===== config.mk =====
export PLATFORM = asap7
export DESIGN_NAME = sram_march_bist
export DESIGN_NICKNAME = d
export VERILOG_FILES = /design/src/rtl/sram_march_bist.sv
export SDC_FILE = /design/constraint.sdc
export NUM_CORES = 1
export LEC_CHECK = 0
export CAP_MARGIN = 20
export CORE_MARGIN = 1
export CORE_UTILIZATION = 60
export CORNER = TC
export DETAILED_ROUTE_END_ITERATION = 6
export DONT_BUFFER_PORTS = 1
export HOLD_SLACK_MARGIN = 12.0
export PLACE_DENSITY = 0.85
export SYNTH_ARGS = -nofsm -noshare
export SYNTH_HDL_FRONTEND = slang
export SYNTH_SLANG_ARGS = --single-unit
export TNS_END_PERCENT = 1

===== constraint.sdc =====
# times in ps, capacitances in fF
create_clock -name i_clk -period 320 [get_ports i_clk]
set_input_delay 64 -clock i_clk [delete_from_list [all_inputs] [get_ports i_clk]]
set_output_delay 64 -clock i_clk [all_outputs]
set_load 0.5 [all_outputs]

===== src/rtl/sram_march_bist.sv =====
// March C- built-in self-test engine for a single-port SRAM.
//
// Owns the SRAM port for the whole test run, walks the six March C- elements
// over DEPTH words, compares the read data and reports the outcome.
//
// Ports:
//   i_clk        system clock, rising edge
//   i_rst        asynchronous active-high reset
//   i_start      run request, only sampled while idle
//   o_sram_wr    SRAM write enable
//   o_sram_addr  SRAM address
//   o_sram_data  SRAM write data
//   i_sram_rout  SRAM read data, valid RD_LAT cycles after a read is issued
//   o_busy       test in progress (RUN or DRAIN)
//   o_done       single-cycle end-of-run pulse
//   o_pass       last completed run saw no mismatches
//   o_fail_addr  address of the first mismatch of the run
//   o_fail_exp   expected data at the first mismatch
//   o_fail_got   received data at the first mismatch
//   o_err_count  mismatch count, saturating at 255
//
// state | meaning
// IDLE  | waiting for i_start, results held
// RUN   | one SRAM operation per cycle through elements M0..M5
// DRAIN | last RD_LAT reads still in flight (skipped when RD_LAT=0)
// DONE  | o_done pulse, o_pass valid, back to IDLE next cycle
module sram_march_bist #(
  parameter int AW     = 5,
  parameter int DW     = 6,
  parameter int DEPTH  = 32,
  parameter int RD_LAT = 1
) (
  input  logic          i_clk,
  input  logic          i_rst,
  input  logic          i_start,
  output logic          o_sram_wr,
  output logic [AW-1:0] o_sram_addr,
  output logic [DW-1:0] o_sram_data,
  input  logic [DW-1:0] i_sram_rout,
  output logic          o_busy,
  output logic          o_done,
  output logic          o_pass,
  output logic [AW-1:0] o_fail_addr,
  output logic [DW-1:0] o_fail_exp,
  output logic [DW-1:0] o_fail_got,
  output logic [7:0]    o_err_count
);

  typedef enum logic [1:0] {S_IDLE, S_RUN, S_DRAIN, S_DONE} state_t;

  localparam logic [AW-1:0] LAST       = AW'(DEPTH - 1);
  localparam logic [1:0]    DRAIN_LOAD = 2'((RD_LAT > 0) ? RD_LAT - 1 : 0);
  localparam logic [DW-1:0] B0         = '0;
  localparam logic [DW-1:0] B1         = '1;

  state_t        r_state, w_state_nxt;
  logic [2:0]    r_elem;
  logic [AW-1:0] r_cnt;
  logic          r_wph;
  logic [1:0]    r_drain;
  logic [7:0]    r_err;
  logic          r_pass;
  logic          r_first;
  logic [AW-1:0] r_fail_addr;
  logic [DW-1:0] r_fail_exp;
  logic [DW-1:0] r_fail_got;

  logic          w_two_op;
  logic          w_desc;
  logic          w_is_wr;
  logic          w_rd;
  logic          w_last_op;
  logic          w_accept;
  logic [AW-1:0] w_addr;
  logic [DW-1:0] w_wr_bg;
  logic [DW-1:0] w_rd_exp;

  // r_cnt counts down the words left in the element; ascending elements
  // map it to LAST-r_cnt so both directions share one terminal count.
  // r_wph selects the write half of a read-then-write element.
  always_comb begin
    w_two_op  = (r_elem >= 3'd1) && (r_elem <= 3'd4);
    w_desc    = (r_elem == 3'd3) || (r_elem == 3'd4);
    w_is_wr   = (r_elem == 3'd0) || (w_two_op && r_wph);
    w_addr    = w_desc ? r_cnt : LAST - r_cnt;
    w_wr_bg   = ((r_elem == 3'd1) || (r_elem == 3'd3)) ? B1 : B0;
    w_rd_exp  = ((r_elem == 3'd2) || (r_elem == 3'd4)) ? B1 : B0;
    w_last_op = (r_elem == 3'd5) && (r_cnt == '0);
  end

  assign w_rd     = (r_state == S_RUN) && !w_is_wr;
  assign w_accept = (r_state == S_IDLE) && i_start;

  always_ff @(posedge i_clk or posedge i_rst) begin
    if (i_rst) begin
      r_state <= S_IDLE;
    end else begin
      r_state <= w_state_nxt;
    end
  end

  always_comb begin
    w_state_nxt = r_state;
    o_busy      = 1'b0;
    o_done      = 1'b0;
    o_sram_wr   = 1'b0;
    o_sram_addr = '0;
    o_sram_data = '0;
    unique case (r_state)
      S_IDLE: begin
        if (i_start) w_state_nxt = S_RUN;
      end
      S_RUN: begin
        o_busy      = 1'b1;
        o_sram_wr   = w_is_wr;
        o_sram_addr = w_addr;
        o_sram_data = w_is_wr ? w_wr_bg : '0;
        if (w_last_op) w_state_nxt = (RD_LAT == 0) ? S_DONE : S_DRAIN;
      end
      S_DRAIN: begin
        o_busy = 1'b1;
        if (r_drain == '0) w_state_nxt = S_DONE;
      end
      S_DONE: begin
        o_done      = 1'b1;
        w_state_nxt = S_IDLE;
      end
      default: w_state_nxt = S_IDLE;
    endcase
  end

  always_ff @(posedge i_clk or posedge i_rst) begin
    if (i_rst) begin
      r_elem  <= '0;
      r_cnt   <= '0;
      r_wph   <= 1'b0;
      r_drain <= '0;
    end else if (w_accept) begin
      r_elem <= '0;
      r_cnt  <= LAST;
      r_wph  <= 1'b0;
    end else if (r_state == S_RUN) begin
      if (w_last_op) r_drain <= DRAIN_LOAD;
      if (w_two_op && !r_wph) begin
        r_wph <= 1'b1;
      end else begin
        r_wph <= 1'b0;
        if (r_cnt == '0) begin
          r_elem <= r_elem + 3'd1;
          r_cnt  <= LAST;
        end else begin
          r_cnt <= r_cnt - 1'b1;
        end
      end
    end else if (r_state == S_DRAIN) begin
      r_drain <= r_drain - 2'd1;
    end
  end

  // Compare pipeline: each read carries its address and expected word until
  // the SRAM data for it arrives.
  logic          w_cmp_vld;
  logic [AW-1:0] w_cmp_addr;
  logic [DW-1:0] w_cmp_exp;

  generate
    if (RD_LAT == 0) begin : g_nolat
      assign w_cmp_vld  = w_rd;
      assign w_cmp_addr = w_addr;
      assign w_cmp_exp  = w_rd_exp;
    end else begin : g_pipe
      logic [RD_LAT-1:0]         r_pv;
      logic [RD_LAT-1:0][AW-1:0] r_pa;
      logic [RD_LAT-1:0][DW-1:0] r_pe;

      always_ff @(posedge i_clk or posedge i_rst) begin
        if (i_rst) begin
          r_pv <= '0;
          r_pa <= '0;
          r_pe <= '0;
        end else begin
          r_pv[0] <= w_rd;
          r_pa[0] <= w_addr;
          r_pe[0] <= w_rd_exp;
          for (int i = 1; i < RD_LAT; i++) begin
            r_pv[i] <= r_pv[i-1];
            r_pa[i] <= r_pa[i-1];
            r_pe[i] <= r_pe[i-1];
          end
        end
      end

      assign w_cmp_vld  = r_pv[RD_LAT-1];
      assign w_cmp_addr = r_pa[RD_LAT-1];
      assign w_cmp_exp  = r_pe[RD_LAT-1];
    end
  endgenerate

  logic       w_mis;
  logic [7:0] w_err_nxt;

  assign w_mis     = w_cmp_vld && (i_sram_rout != w_cmp_exp);
  assign w_err_nxt = (w_mis && (r_err != 8'hFF)) ? r_err + 8'd1 : r_err;

  always_ff @(posedge i_clk or posedge i_rst) begin
    if (i_rst) begin
      r_err       <= '0;
      r_pass      <= 1'b0;
      r_first     <= 1'b0;
      r_fail_addr <= '0;
      r_fail_exp  <= '0;
      r_fail_got  <= '0;
    end else if (w_accept) begin
      r_err       <= '0;
      r_pass      <= 1'b0;
      r_first     <= 1'b0;
      r_fail_addr <= '0;
      r_fail_exp  <= '0;
      r_fail_got  <= '0;
    end else begin
      r_err <= w_err_nxt;
      if (w_mis && !r_first) begin
        r_first     <= 1'b1;
        r_fail_addr <= w_cmp_addr;
        r_fail_exp  <= w_cmp_exp;
        r_fail_got  <= i_sram_rout;
      end
      // Uses the post-compare count so the final read is included even with
      // RD_LAT=0, where it lands in the same cycle RUN hands over to DONE.
      if (w_state_nxt == S_DONE) r_pass <= (w_err_nxt == 8'd0);
    end
  end

  assign o_pass      = r_pass;
  assign o_err_count = r_err;
  assign o_fail_addr = r_fail_addr;
  assign o_fail_exp  = r_fail_exp;
  assign o_fail_got  = r_fail_got;

endmodule

---- Yosys cells after proc, flatten, opt, wreduce, memory -nomap -nowiden ----
Index checks and enable logic that the tools add are counted.
word-level totals
  logic and storage cells ................. 104
  register bits ........................... 52
  output and inout bits ................... 40
  input bits .............................. 9
operators by class
  bitwise gates (word level) .............. 1
  $lt $le $gt $ge ......................... 2
  eq/ne operators ......................... 13
  $add $sub $neg .......................... 5
  reductions and logical operators ........ 30
  multiplexer cells ....................... 39
operators with widths
  operator               count
  $mux W6                8
  $mux W5                8
  $mux W8                2
  $mux W2                6
  $mux W3                4
  $mux W1                10
  $reduce_bool A2 Y1     5
  $logic_and A1 B1 Y1    9
  $add A8 B1 Y8 const B  1
  $logic_not A8 Y1       1
  $ne A8 B8 Y1 const B   1
  $pmux W2 S4            1
  $eq A2 B2 Y1 const B   3
  $eq A3 B2 Y1 const B   2
  $eq A3 B3 Y1 const B   2
  $ne A6 B6 Y1           1
  $reduce_and A3 Y1      2
  $logic_not A5 Y1       1
  $sub A5 B1 Y5 const B  1
  $sub A5 B5 Y5 const A  1
  $logic_not A2 Y1       2
  $logic_or A1 B1 Y1     4
  $ne A2 B2 Y1 const B   2
  $add A3 B1 Y3 const B  1
  other kinds (10)       12

---- Depth between registers and ports, before layout ----
Gate-level depths: netlist of run 1.
  word-level depth ........................ 7
  gate-level depth with buffers ........... 6
  gate-level depth less buffers ........... 5

---- Worst setup path before layout of run 1 ----
Ideal clock, no wire load.
  path type ............................... reg2reg
  from .................................... reg r_err[1], in the netlist o_err_count[1]
  to ...................................... reg r_err[2], in the netlist o_err_count[2]
  library setup time ...................... 8.5 ps
  setup slack ............................. 25.1 ps
  required time ........................... 311.5 ps
  arrival ................................. 286.4 ps
  cell stages (with the launch flop) ...... 7
  cells stage by stage .................... DFFASRHQNx1 -> OR4x1 -> OR5x1 -> NAND3x2 -> BUFx6f -> OAI21x1 -> OA211x2
between the ends
  longest elaborated chain between the ends .. 4
  elaborated cells between the ends (all ways) .. 5
ends and longest elaborated chain
  item                                                   line  text
  start, declared                                        61    logic [7:0] r_err;
  start signal, assigned                                 221   r_err <= w_err_nxt;
  branches (longest 2 deep; another with $add A8 B1 Y8)  -
  $mux W8 (*)                                            203   assign w_err_nxt = (w_mis && (r_err != 8'hFF)) ? r_err + 8'd1 : r_err;
  $mux W8 (*)                                            213   end else if (w_accept) begin
Every way passes the cells marked *.
A chain may end at the register's enable or synchronous reset.

---- Worst setup path after layout of run 1 ----
  from .................................... reg r_elem[0]
  to ...................................... out o_sram_addr[0]
between the ends
  longest elaborated chain between the ends .. 4
  elaborated cells between the ends (all ways) .. 5
ends and longest elaborated chain
  item                                          line  text
  start, declared                               57    logic [2:0] r_elem;
  start signal, assigned                        149   r_elem <= r_elem + 3'd1;
  $eq A3 B2 Y1 or $eq A3 B3 Y1 (tied branches)  83    w_desc = (r_elem == 3'd3) || (r_elem == 3'd4);
  $logic_or A1 B1 Y1 (*)                        83
  $mux W5 (*)                                   85    w_addr = w_desc ? r_cnt : LAST - r_cnt;
  named net w_addr[0]                           74    logic [AW-1:0] w_addr;
  $mux W5 (*)                                   109   unique case (r_state)
  end, declared                                 37    output logic [AW-1:0] o_sram_addr,
The timed path passes the listed nets; every way through them passes the cells marked *.

==> flow_summary.toml, run 1 <==
[grt]
grt_pass1_wl_um = 896
grt_pass1_vias = 1937
grt_max_degree = 43
grt_use_total = 0.0781
grt_overflow = 0

[power]
ir_worst_vdd_uv = 2640
combPwrFrac = 0.391
pwr-share-seq = 0.391
power_density_nw_per_um2 = 11200
switching_share = 0.381
total_leakage_power_nw = 26.1
switching_power_uw = 159
p_int_uw = 259
share_clk_of_total_power = 0.218

[drt]
routed_wl_um = 529
avgViaCountPerCell = 6.47
drtAntennaViolNets = 0
routedWlPerCell_um = 1.63
drt-m2-wl_um = 185
drt_iter0_drc = 50
routed.top_layer = "M5"
drc = 0
routed-wl-m4_um = 65
dr.pass1.iters = 3
dr_total_vias = 2104
wl_m3_um = 257

[logic_synthesis]
synth_xor_area_frac = 0.0686
netlist_area_um2 = 32.7
avgSynthCellArea_um2 = 0.151
synth-compound-area-share = 0.184
synth_adder_area_share = 0.00401
yosysSeqAreaShare = 0.486
synth_most_common_cell = "DFFASRHQNx1"
synth_comb_area_leader = "compound AO/OA/AOI/OAI gates"
ys_seq_elements = 42
synthTopCellsByArea = "DFFASRHQNx1 (49%), XNOR2x2 (5.4%), INVx1 (4.9%)"
synthTopCellsByCount = "DFFASRHQNx1 (42), INVx1 (37), BUFx2 (15)"
synthSimpleGateAreaFrac = 0.168
synth_warnings = 1
synth_area_leader_cell = "DFFASRHQNx1"
synth.distinct_cells = 31
synthFlopType = "DFFASRHQNx1"
async_flop_share = 1.00
synth_top_area_frac = 0.486
synthCells = 217

[setup_path]
crit_family = "flip-flops"
start_kind = "register"
cp.required_ps = 256
slowest_stage = "DFFASRHQNx1"
arrival_ps = 253
cp_num_buf_inv = 0
crit_chain = "OR3x1, OA21x2, XNOR2x2, AND2x2"
cp_slowest_stage_delay_ps = 78
worst-path-max-fanout = 5
end_kind = "output pin"
crit_type = "register to output pin"

[min_path]
hp-class = "input pin to asynchronous set/reset pin"

[clock_tree]
cts_tree = "done"
clk_latency_ps = 53
htree_levels = 2
cts_num_sinks = 42
path_clk_slew_ps = 38
clockBufferDepth = 2
cts_root_buffer = "BUFx2"
cts-buffers-inserted = 5

[status]
status = "finished clean"

[timing]
final.setup.tns_ps = 0
max_slew_margin = 0.565
worst_clock_skew_ps = 4.45
worst_pin_slew_ps = 139
finalSetupViolCount = 0
slew_viol_final = 0
max_freq_mhz = 3150
finalHoldViolations = 0
period_share = 0.992
rsz0062_at_grt = "yes"
fin_crit_ps = 317

[floorplan]
rows = 27
die_area_um2 = 88.1
die_w_um = 9.39
initial_core_util = 0.612
boundaryPins = 49
core_area_um2 = 53.5
die-height_um = 9.39

[layout]
fin_nets = 279
drive_above_1_share = 0.288
multi_input_area_um2 = 13.9
regArea_um2 = 15.9
n_fill_cell = 275
antenna_cells = 0
finish.utilization = 0.700
stdcell_count = 325
area_growth_pct = 14.4

[placed_design]
dp.cells = 305
place_congestion = 0.520
dp_hpwl_um = 388
port-buffer-count = 0

[run]
max_cap_viol_count = 0
-- worst paths after layout --
kind / startpoint / to / slack [ps] / cells past startpoint
min in group i_clk: i_sram_rout[4] / o_fail_got[4] / 24 / 2
max in group asynchronous: i_rst / o_pass / 255 / 2
min: i_rst / o_fail_got[0] / 20 / 2
min reg2reg: g_pipe.r_pa[1] / o_fail_addr[1] / 50 / 1
max reg2reg: o_err_count[3] / o_err_count[0] / 37 / 5
max: r_elem[0] / o_sram_addr[0] / 3 / 4
-- per-layer routing --
| layer | vias up | global-route usage |
|---|---|---|
| M1 | 774 | - |
| M2 | 1158 | 0.176 |
| M3 | 142 | 0.155 |
| M4 | 30 | 0.0298 |
| M5 | 0 | 0.0219 |
| M6 | 0 | 0 |
| M7 | - | 0 |
-- worst reg2reg max path, stage by stage, from the launching register on --
cell         delay [ps]
DFFASRHQNx1          68
OR4x1                44
OR5x1                57
NAND3x2              44
XNOR2x2              39
AND2x2               19
-- layout make-up --
type	instances	share of cell area
inverters	37	0.0436
clock buffers	8	0.0218
multi-input cells	121	0.372
tie cells	42	0.0490
repair buffers	21	0.0467
flip-flops and latches	42	0.425
well taps	54	0.0420
-- layout by cell type, fill, tap and decap left out, drive strengths merged, types with 2 or more instances in the layout --
| cell | instances |
|---|---|
| DFFASRHQN | 42 |
| TIEHI | 42 |
| INV | 37 |
| BUF | 29 |
| AND2 | 14 |
| XNOR2 | 11 |
| OAI21 | 10 |
| OR3 | 9 |
| AO22 | 8 |
| NAND2 | 6 |
| OA211 | 6 |
| AO21 | 6 |
| OR2 | 5 |
| AND3 | 5 |
| NOR2 | 5 |
| OAI22 | 5 |
| AOI21 | 5 |
| AND4 | 5 |
| OR4 | 3 |
| XOR2 | 3 |
| OA21 | 3 |
| NAND3 | 3 |
| AOI211 | 2 |
| OA22 | 2 |
-- flip-flops by register name, indices dropped and copies added (netlist names), 2 cells and up --
| signal | cells |
|---|---|
| r_state | 2 |
| r_drain | 2 |
| r_elem | 3 |
| o_fail_got | 6 |
| o_fail_addr | 5 |
| r_cnt | 5 |
| o_err_count | 8 |
| g_pipe.r_pa | 5 |
-- per-stage QoR --
stage	total power [mW]	setup WS, ps	cell area (µm²)	hold slack [ps]
3_5_place_dp	0.330	41.5	35.7	52.4
5_1_grt	0.434	-7.20	37.5	22.4
6_report	0.419	2.61	37.5	20.0
2_1_floorplan	0.312	25.1	34.5	51.4
4_1_cts	0.420	1.61	37.3	24.4
3_3_place_gp	0.328	46.5	35.7	51.6
-- power by group through the flow --
stage / sequential [mW] / combinational [mW] / clock (mW)
6_report: 0.164 / 0.164 / 0.0913
5_1_grt: 0.166 / 0.172 / 0.0962
4_1_cts: 0.164 / 0.164 / 0.0918
3_5_place_dp: 0.168 / 0.163 / 0
3_3_place_gp: 0.167 / 0.160 / 0
2_1_floorplan: 0.164 / 0.148 / 0
-- cell families after synthesis --
kind of cell,count (synthesis)
xor gates and xnor gates,14
adders and majority gates,1
AOI/OAI and AO/OA,49
and+or+nand+nor,57
buffers and inverters,53
DFF,42
other,1
-- repair_timing --
item                                    CTS  global route
resized for setup                         1             1
pin swaps                                 1             2
setup buffers                             4             2
endpoints found under the setup margin    5             5
hold buffers                              6             0
endpoints found under the hold margin     6             0
Power figures use the tool's default switching activity.
==> run 2: changes to the inputs <==
--- a/config.mk
+++ b/config.mk
@@ -6,13 +6,13 @@
 export NUM_CORES = 1
 export LEC_CHECK = 0
 export CAP_MARGIN = 20
-export CORE_MARGIN = 1
 export CORE_UTILIZATION = 60
 export CORNER = TC
 export DETAILED_ROUTE_END_ITERATION = 6
 export DONT_BUFFER_PORTS = 1
 export HOLD_SLACK_MARGIN = 12.0
 export PLACE_DENSITY = 0.85
+export SETUP_SLACK_MARGIN = 30.0
 export SYNTH_ARGS = -nofsm -noshare
 export SYNTH_HDL_FRONTEND = slang
 export SYNTH_SLANG_ARGS = --single-unit
==> flow_summary.toml, run 2 (synthesis results as in run 1) <==
[status]
status = "finished, violations left"
violations = "negative setup slack"

[floorplan]
die_area_um2 = 88.1
initial_core_util = 0.612
die-height_um = 9.39
die_w_um = 9.39
core_area_um2 = 53.5
rows = 27
boundaryPins = 49

[timing]
final.setup.tns_ps = -0.468
max_freq_mhz = 3120
worst_clock_skew_ps = 6.32
setup_ws_ps = -0.207
max_slew_margin = 0.515
finalHoldViolations = 0
worst_pin_slew_ps = 155
fin_crit_ps = 320
finalSetupViolCount = 3
rsz0062_at_grt = "yes"
period_share = 1.00
slew_viol_final = 0

[drt]
dr.pass1.iters = 4
dr_total_vias = 2057
avgViaCountPerCell = 6.35
drt_iter0_drc = 91
routedWlPerCell_um = 1.67
drtAntennaViolNets = 0
routed_wl_um = 540
drc = 0

[layout]
antenna_cells = 0
largest_register_ffs = 8
fin_nets = 278
drive_above_1_share = 0.293
area_growth_pct = 14.8
final_cell_mix = "DFFASRHQNx1 (42), TIEHIx1 (42), INVx1 (34), AND2x2 (13)"
stdcell_count = 324

[grt]
grt_pass1_vias = 1963
grt_use_total = 0.0785
grt_overflow = 0
grt_pass1_wl_um = 900
grt_max_degree = 26

[clock_tree]
cts_root_buffer = "BUFx2"
clockBufferDepth = 2
cts_num_sinks = 42
path_clk_slew_ps = 38
htree_levels = 2
cts_tree = "done"
cts-buffers-inserted = 5
clk_latency_ps = 55

[placed_design]
place_congestion = 0.507
port-buffer-count = 0
dp_hpwl_um = 404
dp.cells = 304

[power]
ir_worst_vdd_uv = 2950
power_density_nw_per_um2 = 11200
switching_share = 0.381
pwr-share-seq = 0.392
total_leakage_power_nw = 26.4
share_clk_of_total_power = 0.215
combPwrFrac = 0.394
power.total_uw = 422
switching_power_uw = 161
p_int_uw = 261

[setup_path]
crit_type = "register to output pin"
crit_family = "flip-flops"
end_kind = "output pin"
start_kind = "register"
slowest_stage = "DFFASRHQNx1"
worst-path-max-fanout = 5
crit_chain = "OR3x1, OA21x2, XNOR2x2, AND2x2"
cp_num_buf_inv = 0
cp_slowest_stage_delay_ps = 80
arrival_ps = 256
cp.required_ps = 256

[run]
max_cap_viol_count = 0

[min_path]
hp-class = "input pin to asynchronous set/reset pin"
[run 2: cell count changes in the layout (fill, tap and decap cells not counted)]
cell and change:
BUFx6f +2, AND2x4 +1, BUFx3 -3, AND2x2 -1, INVx2 +2, INVx1 -2
[run 2: metrics by stage]
step / util / hold WS [ps] / setup WS (ps) / area, µm²
final: 0.702 / 21.9 / -0.207 / 37.6
after global routing: 0.702 / 21.9 / -7.80 / 37.6
after CTS: 0.697 / 24.1 / 1.77 / 37.3
after detailed placement: 0.666 / 52.1 / 39.4 / 35.6
after global placement: 0.666 / 51.6 / 42.4 / 35.6
after floorplan: - / 51.4 / 34.1 / 34.5
[run 2: per-layer routing]
metal | part of all wire | routed length [µm] | global-route usage | vias to the layer above
M1 | - | - | - | 772
M2 | 0.36 | 192 | 0.164 | 1151
M3 | 0.51 | 278 | 0.164 | 105
M4 | 0.081 | 44 | 0.0265 | 29
M5 | 0.044 | 24 | 0.0287 | 0
M6 | 0 | 0 | 0 | 0
M7 | 0 | 0 | 0 | -
[run 2: final cells by class]
type	count	area [µm²]
repair buffers	20	1.78
well taps	54	1.57
clock buffers	8	0.816
multi-input cells	121	14.0
tie cells	42	1.84
inverters	37	1.66
fillers	274	16.0
flip-flops and latches	42	15.9
[run 2: final timing paths]
check | start | to | slack [ps] | cells after the start
worst max-delay path | r_elem[1] | o_sram_addr[0] | -0.2 | 4
worst min-delay path | i_rst | o_fail_addr[4] | 22 | 1
worst max register to register | o_err_count[1] | o_err_count[6] | 28 | 5
worst min register to register | g_pipe.r_pa[2] | o_fail_addr[2] | 44 | 1
max in group asynchronous | i_rst | o_pass | 205 | 2
min in group i_clk | i_sram_rout[3] | o_fail_got[3] | 25 | 2
[run 2: power groups by stage]
stage	clock (mW)	combinational (mW)	sequential, mW
3_5_place_dp	0	0.163	0.169
2_1_floorplan	0	0.148	0.164
6_report	0.0906	0.166	0.165
3_3_place_gp	0	0.160	0.168
4_1_cts	0.0912	0.164	0.164
5_1_grt	0.0951	0.176	0.168
[run 2: timing repair]
| action | in CTS | in global routing |
|---|---|---|
| gates resized for setup | 1 | 5 |
| hold endpoints to repair | 6 | 0 |
| hold buffers | 6 | 0 |
| endpoints found under the setup margin | 11 | 14 |
| pin swaps | 2 | 9 |
| setup buffers | 5 | 1 |
==> run 3: changes to the inputs <==
--- a/config.mk
+++ b/config.mk
@@ -12,6 +12,7 @@
 export DONT_BUFFER_PORTS = 1
 export HOLD_SLACK_MARGIN = 12.0
 export PLACE_DENSITY = 0.85
+export REMOVE_ABC_BUFFERS = 1
 export SETUP_SLACK_MARGIN = 30.0
 export SYNTH_ARGS = -nofsm -noshare
 export SYNTH_HDL_FRONTEND = slang
==> constraint.sdc (replaced) <==
# times in ps, capacitances in fF
create_clock -name i_clk -period 400 [get_ports i_clk]
set_input_delay 80 -clock i_clk [delete_from_list [all_inputs] [get_ports i_clk]]
set_output_delay 80 -clock i_clk [all_outputs]
set_load 0.5 [all_outputs]
==> flow_summary.toml, run 3 (synthesis results as in run 1) <==
[drt]
routed-wl-m4_um = 64
avgViaCountPerCell = 6.39
routedWlPerCell_um = 1.67
routed_wl_um = 511
drt-m2-wl_um = 174
wl_m3_um = 250
routed.top_layer = "M5"
dr.pass1.iters = 3
drc = 0
drtAntennaViolNets = 0
dr_total_vias = 1955
drt_iter0_drc = 43

[setup_path]
slowest_stage = "DFFASRHQNx1"
start_kind = "register"
end_kind = "output pin"
r2r.worst_path.cells = 5
r2r_start = "o_err_count[1]"
startpoint = "r_elem[0]"
endpoint = "o_sram_addr[3]"
cp.required_ps = 320
worst-r2r-setup-slack_ps = 79
crit_family = "flip-flops"
cp_slowest_stage_delay_ps = 87
worst-path-max-fanout = 6
path_depth = 4
cp_num_buf_inv = 0
crit_chain = "NAND2x1, OA21x2, XNOR2x2, AND2x2"
crit_type = "register to output pin"
arrival_ps = 277
r2r-end = "o_err_count[0]"

[grt]
grt_pass1_vias = 1819
grt_overflow = 0
grt_use_total = 0.0764
grt_pass1_wl_um = 869
grt_max_degree = 43

[status]
status = "finished clean"

[placed_design]
place_congestion = 0.506
port-buffer-count = 0
placed_area_um2 = 35.0
dp_hpwl_um = 383

[clock_tree]
clockBufferDepth = 2
cts_num_sinks = 42
cts-buffers-inserted = 5
htree_levels = 2
clk_latency_ps = 54
cts_root_buffer = "BUFx2"
cts_setup_buffers = 1
ctsHoldBuffers = 0
cts_tree = "done"
cts_resized = 0
path_clk_slew_ps = 39

[min_path]
hold_start = "i_sram_rout[3]"
hp-class = "input pin to register"

[power]
ir_worst_vdd_uv = 2530
power_density_nw_per_um2 = 9210
total_leakage_power_nw = 23.2

[timing]
finalSetupViolCount = 0
rsz0062_at_grt = "no"
final.setup.tns_ps = 0
max_freq_mhz = 2800
worst_pin_slew_ps = 125
fin_crit_ps = 357
max_slew_margin = 0.611
period_share = 0.894
finalHoldViolations = 0
worst_clock_skew_ps = 5.07
whs_ps = 23.3
slew_viol_final = 0

[floorplan]
core_area_um2 = 53.5
boundaryPins = 49
die_area_um2 = 88.1
rows = 27
die-height_um = 9.39
die_w_um = 9.39
initial_core_util = 0.612

[layout]
drive_above_1_share = 0.226
largest_register_ffs = 8
area_growth_pct = 9.62
antenna_cells = 0
fin_nets = 260
stdcell_area_um2 = 35.9
final_cell_mix = "DFFASRHQNx1 (42), TIEHIx1 (42), INVx1 (37), AND2x2 (14), XNOR2x2 (11)"

[run]
max_cap_viol_count = 0
==> run 3: changes by cell type in the layout (fill, tap and decap cells not counted), sizes merged <==
cell,change
BUF,-19
INV,+1
==> run 3: worst min path at each step <==
stage	endpoint	slack, ps	cells past startpoint
after floorplan	o_fail_addr[0]	51	1
after detailed placement	o_fail_addr[4]	53	1
after global placement	o_fail_addr[3]	52	1
after CTS	o_fail_got[5]	23	1
after global routing	o_fail_got[3]	19	1
final	o_fail_got[3]	23	1
==> run 3: layout make-up <==
type	instances	area, µm²
clock buffers	7	0.773
clock inverters	1	0.0729
fillers	294	17.6
inverters	37	1.62
multi-input cells	121	13.9
flip-flops and latches	42	15.9
well taps	54	1.57
tie cells	42	1.84
repair buffers	2	0.175
==> run 3: where the power goes <==
| part | internal (mW) | total (mW) | switching (mW) | leakage, nW |
|---|---|---|---|---|
| logic | 0.0568 | 0.116 | 0.0587 | 15.8 |
| clock network | 0.0347 | 0.0754 | 0.0407 | 1.03 |
| registers | 0.111 | 0.140 | 0.0283 | 6.42 |
==> run 3: routing by layer <==
layer,up-vias,track usage
M7,-,0
M3,125,0.153
M5,0,0.0229
M6,0,0
M4,23,0.0354
M2,1071,0.164
M1,736,-
==> run 3: through the flow <==
| step | worst slack (ps) | util | instances | total power, mW |
|---|---|---|---|---|
| after CTS | 42.3 | 0.670 | 306 | 0.331 |
| after global routing | 34.0 | 0.670 | 306 | 0.344 |
| after global placement | 92.8 | 0.653 | 297 | 0.256 |
| after detailed placement | 88.5 | 0.653 | 297 | 0.258 |
| final | 42.5 | 0.670 | 306 | 0.331 |
| after floorplan | 102 | - | 242 | 0.244 |
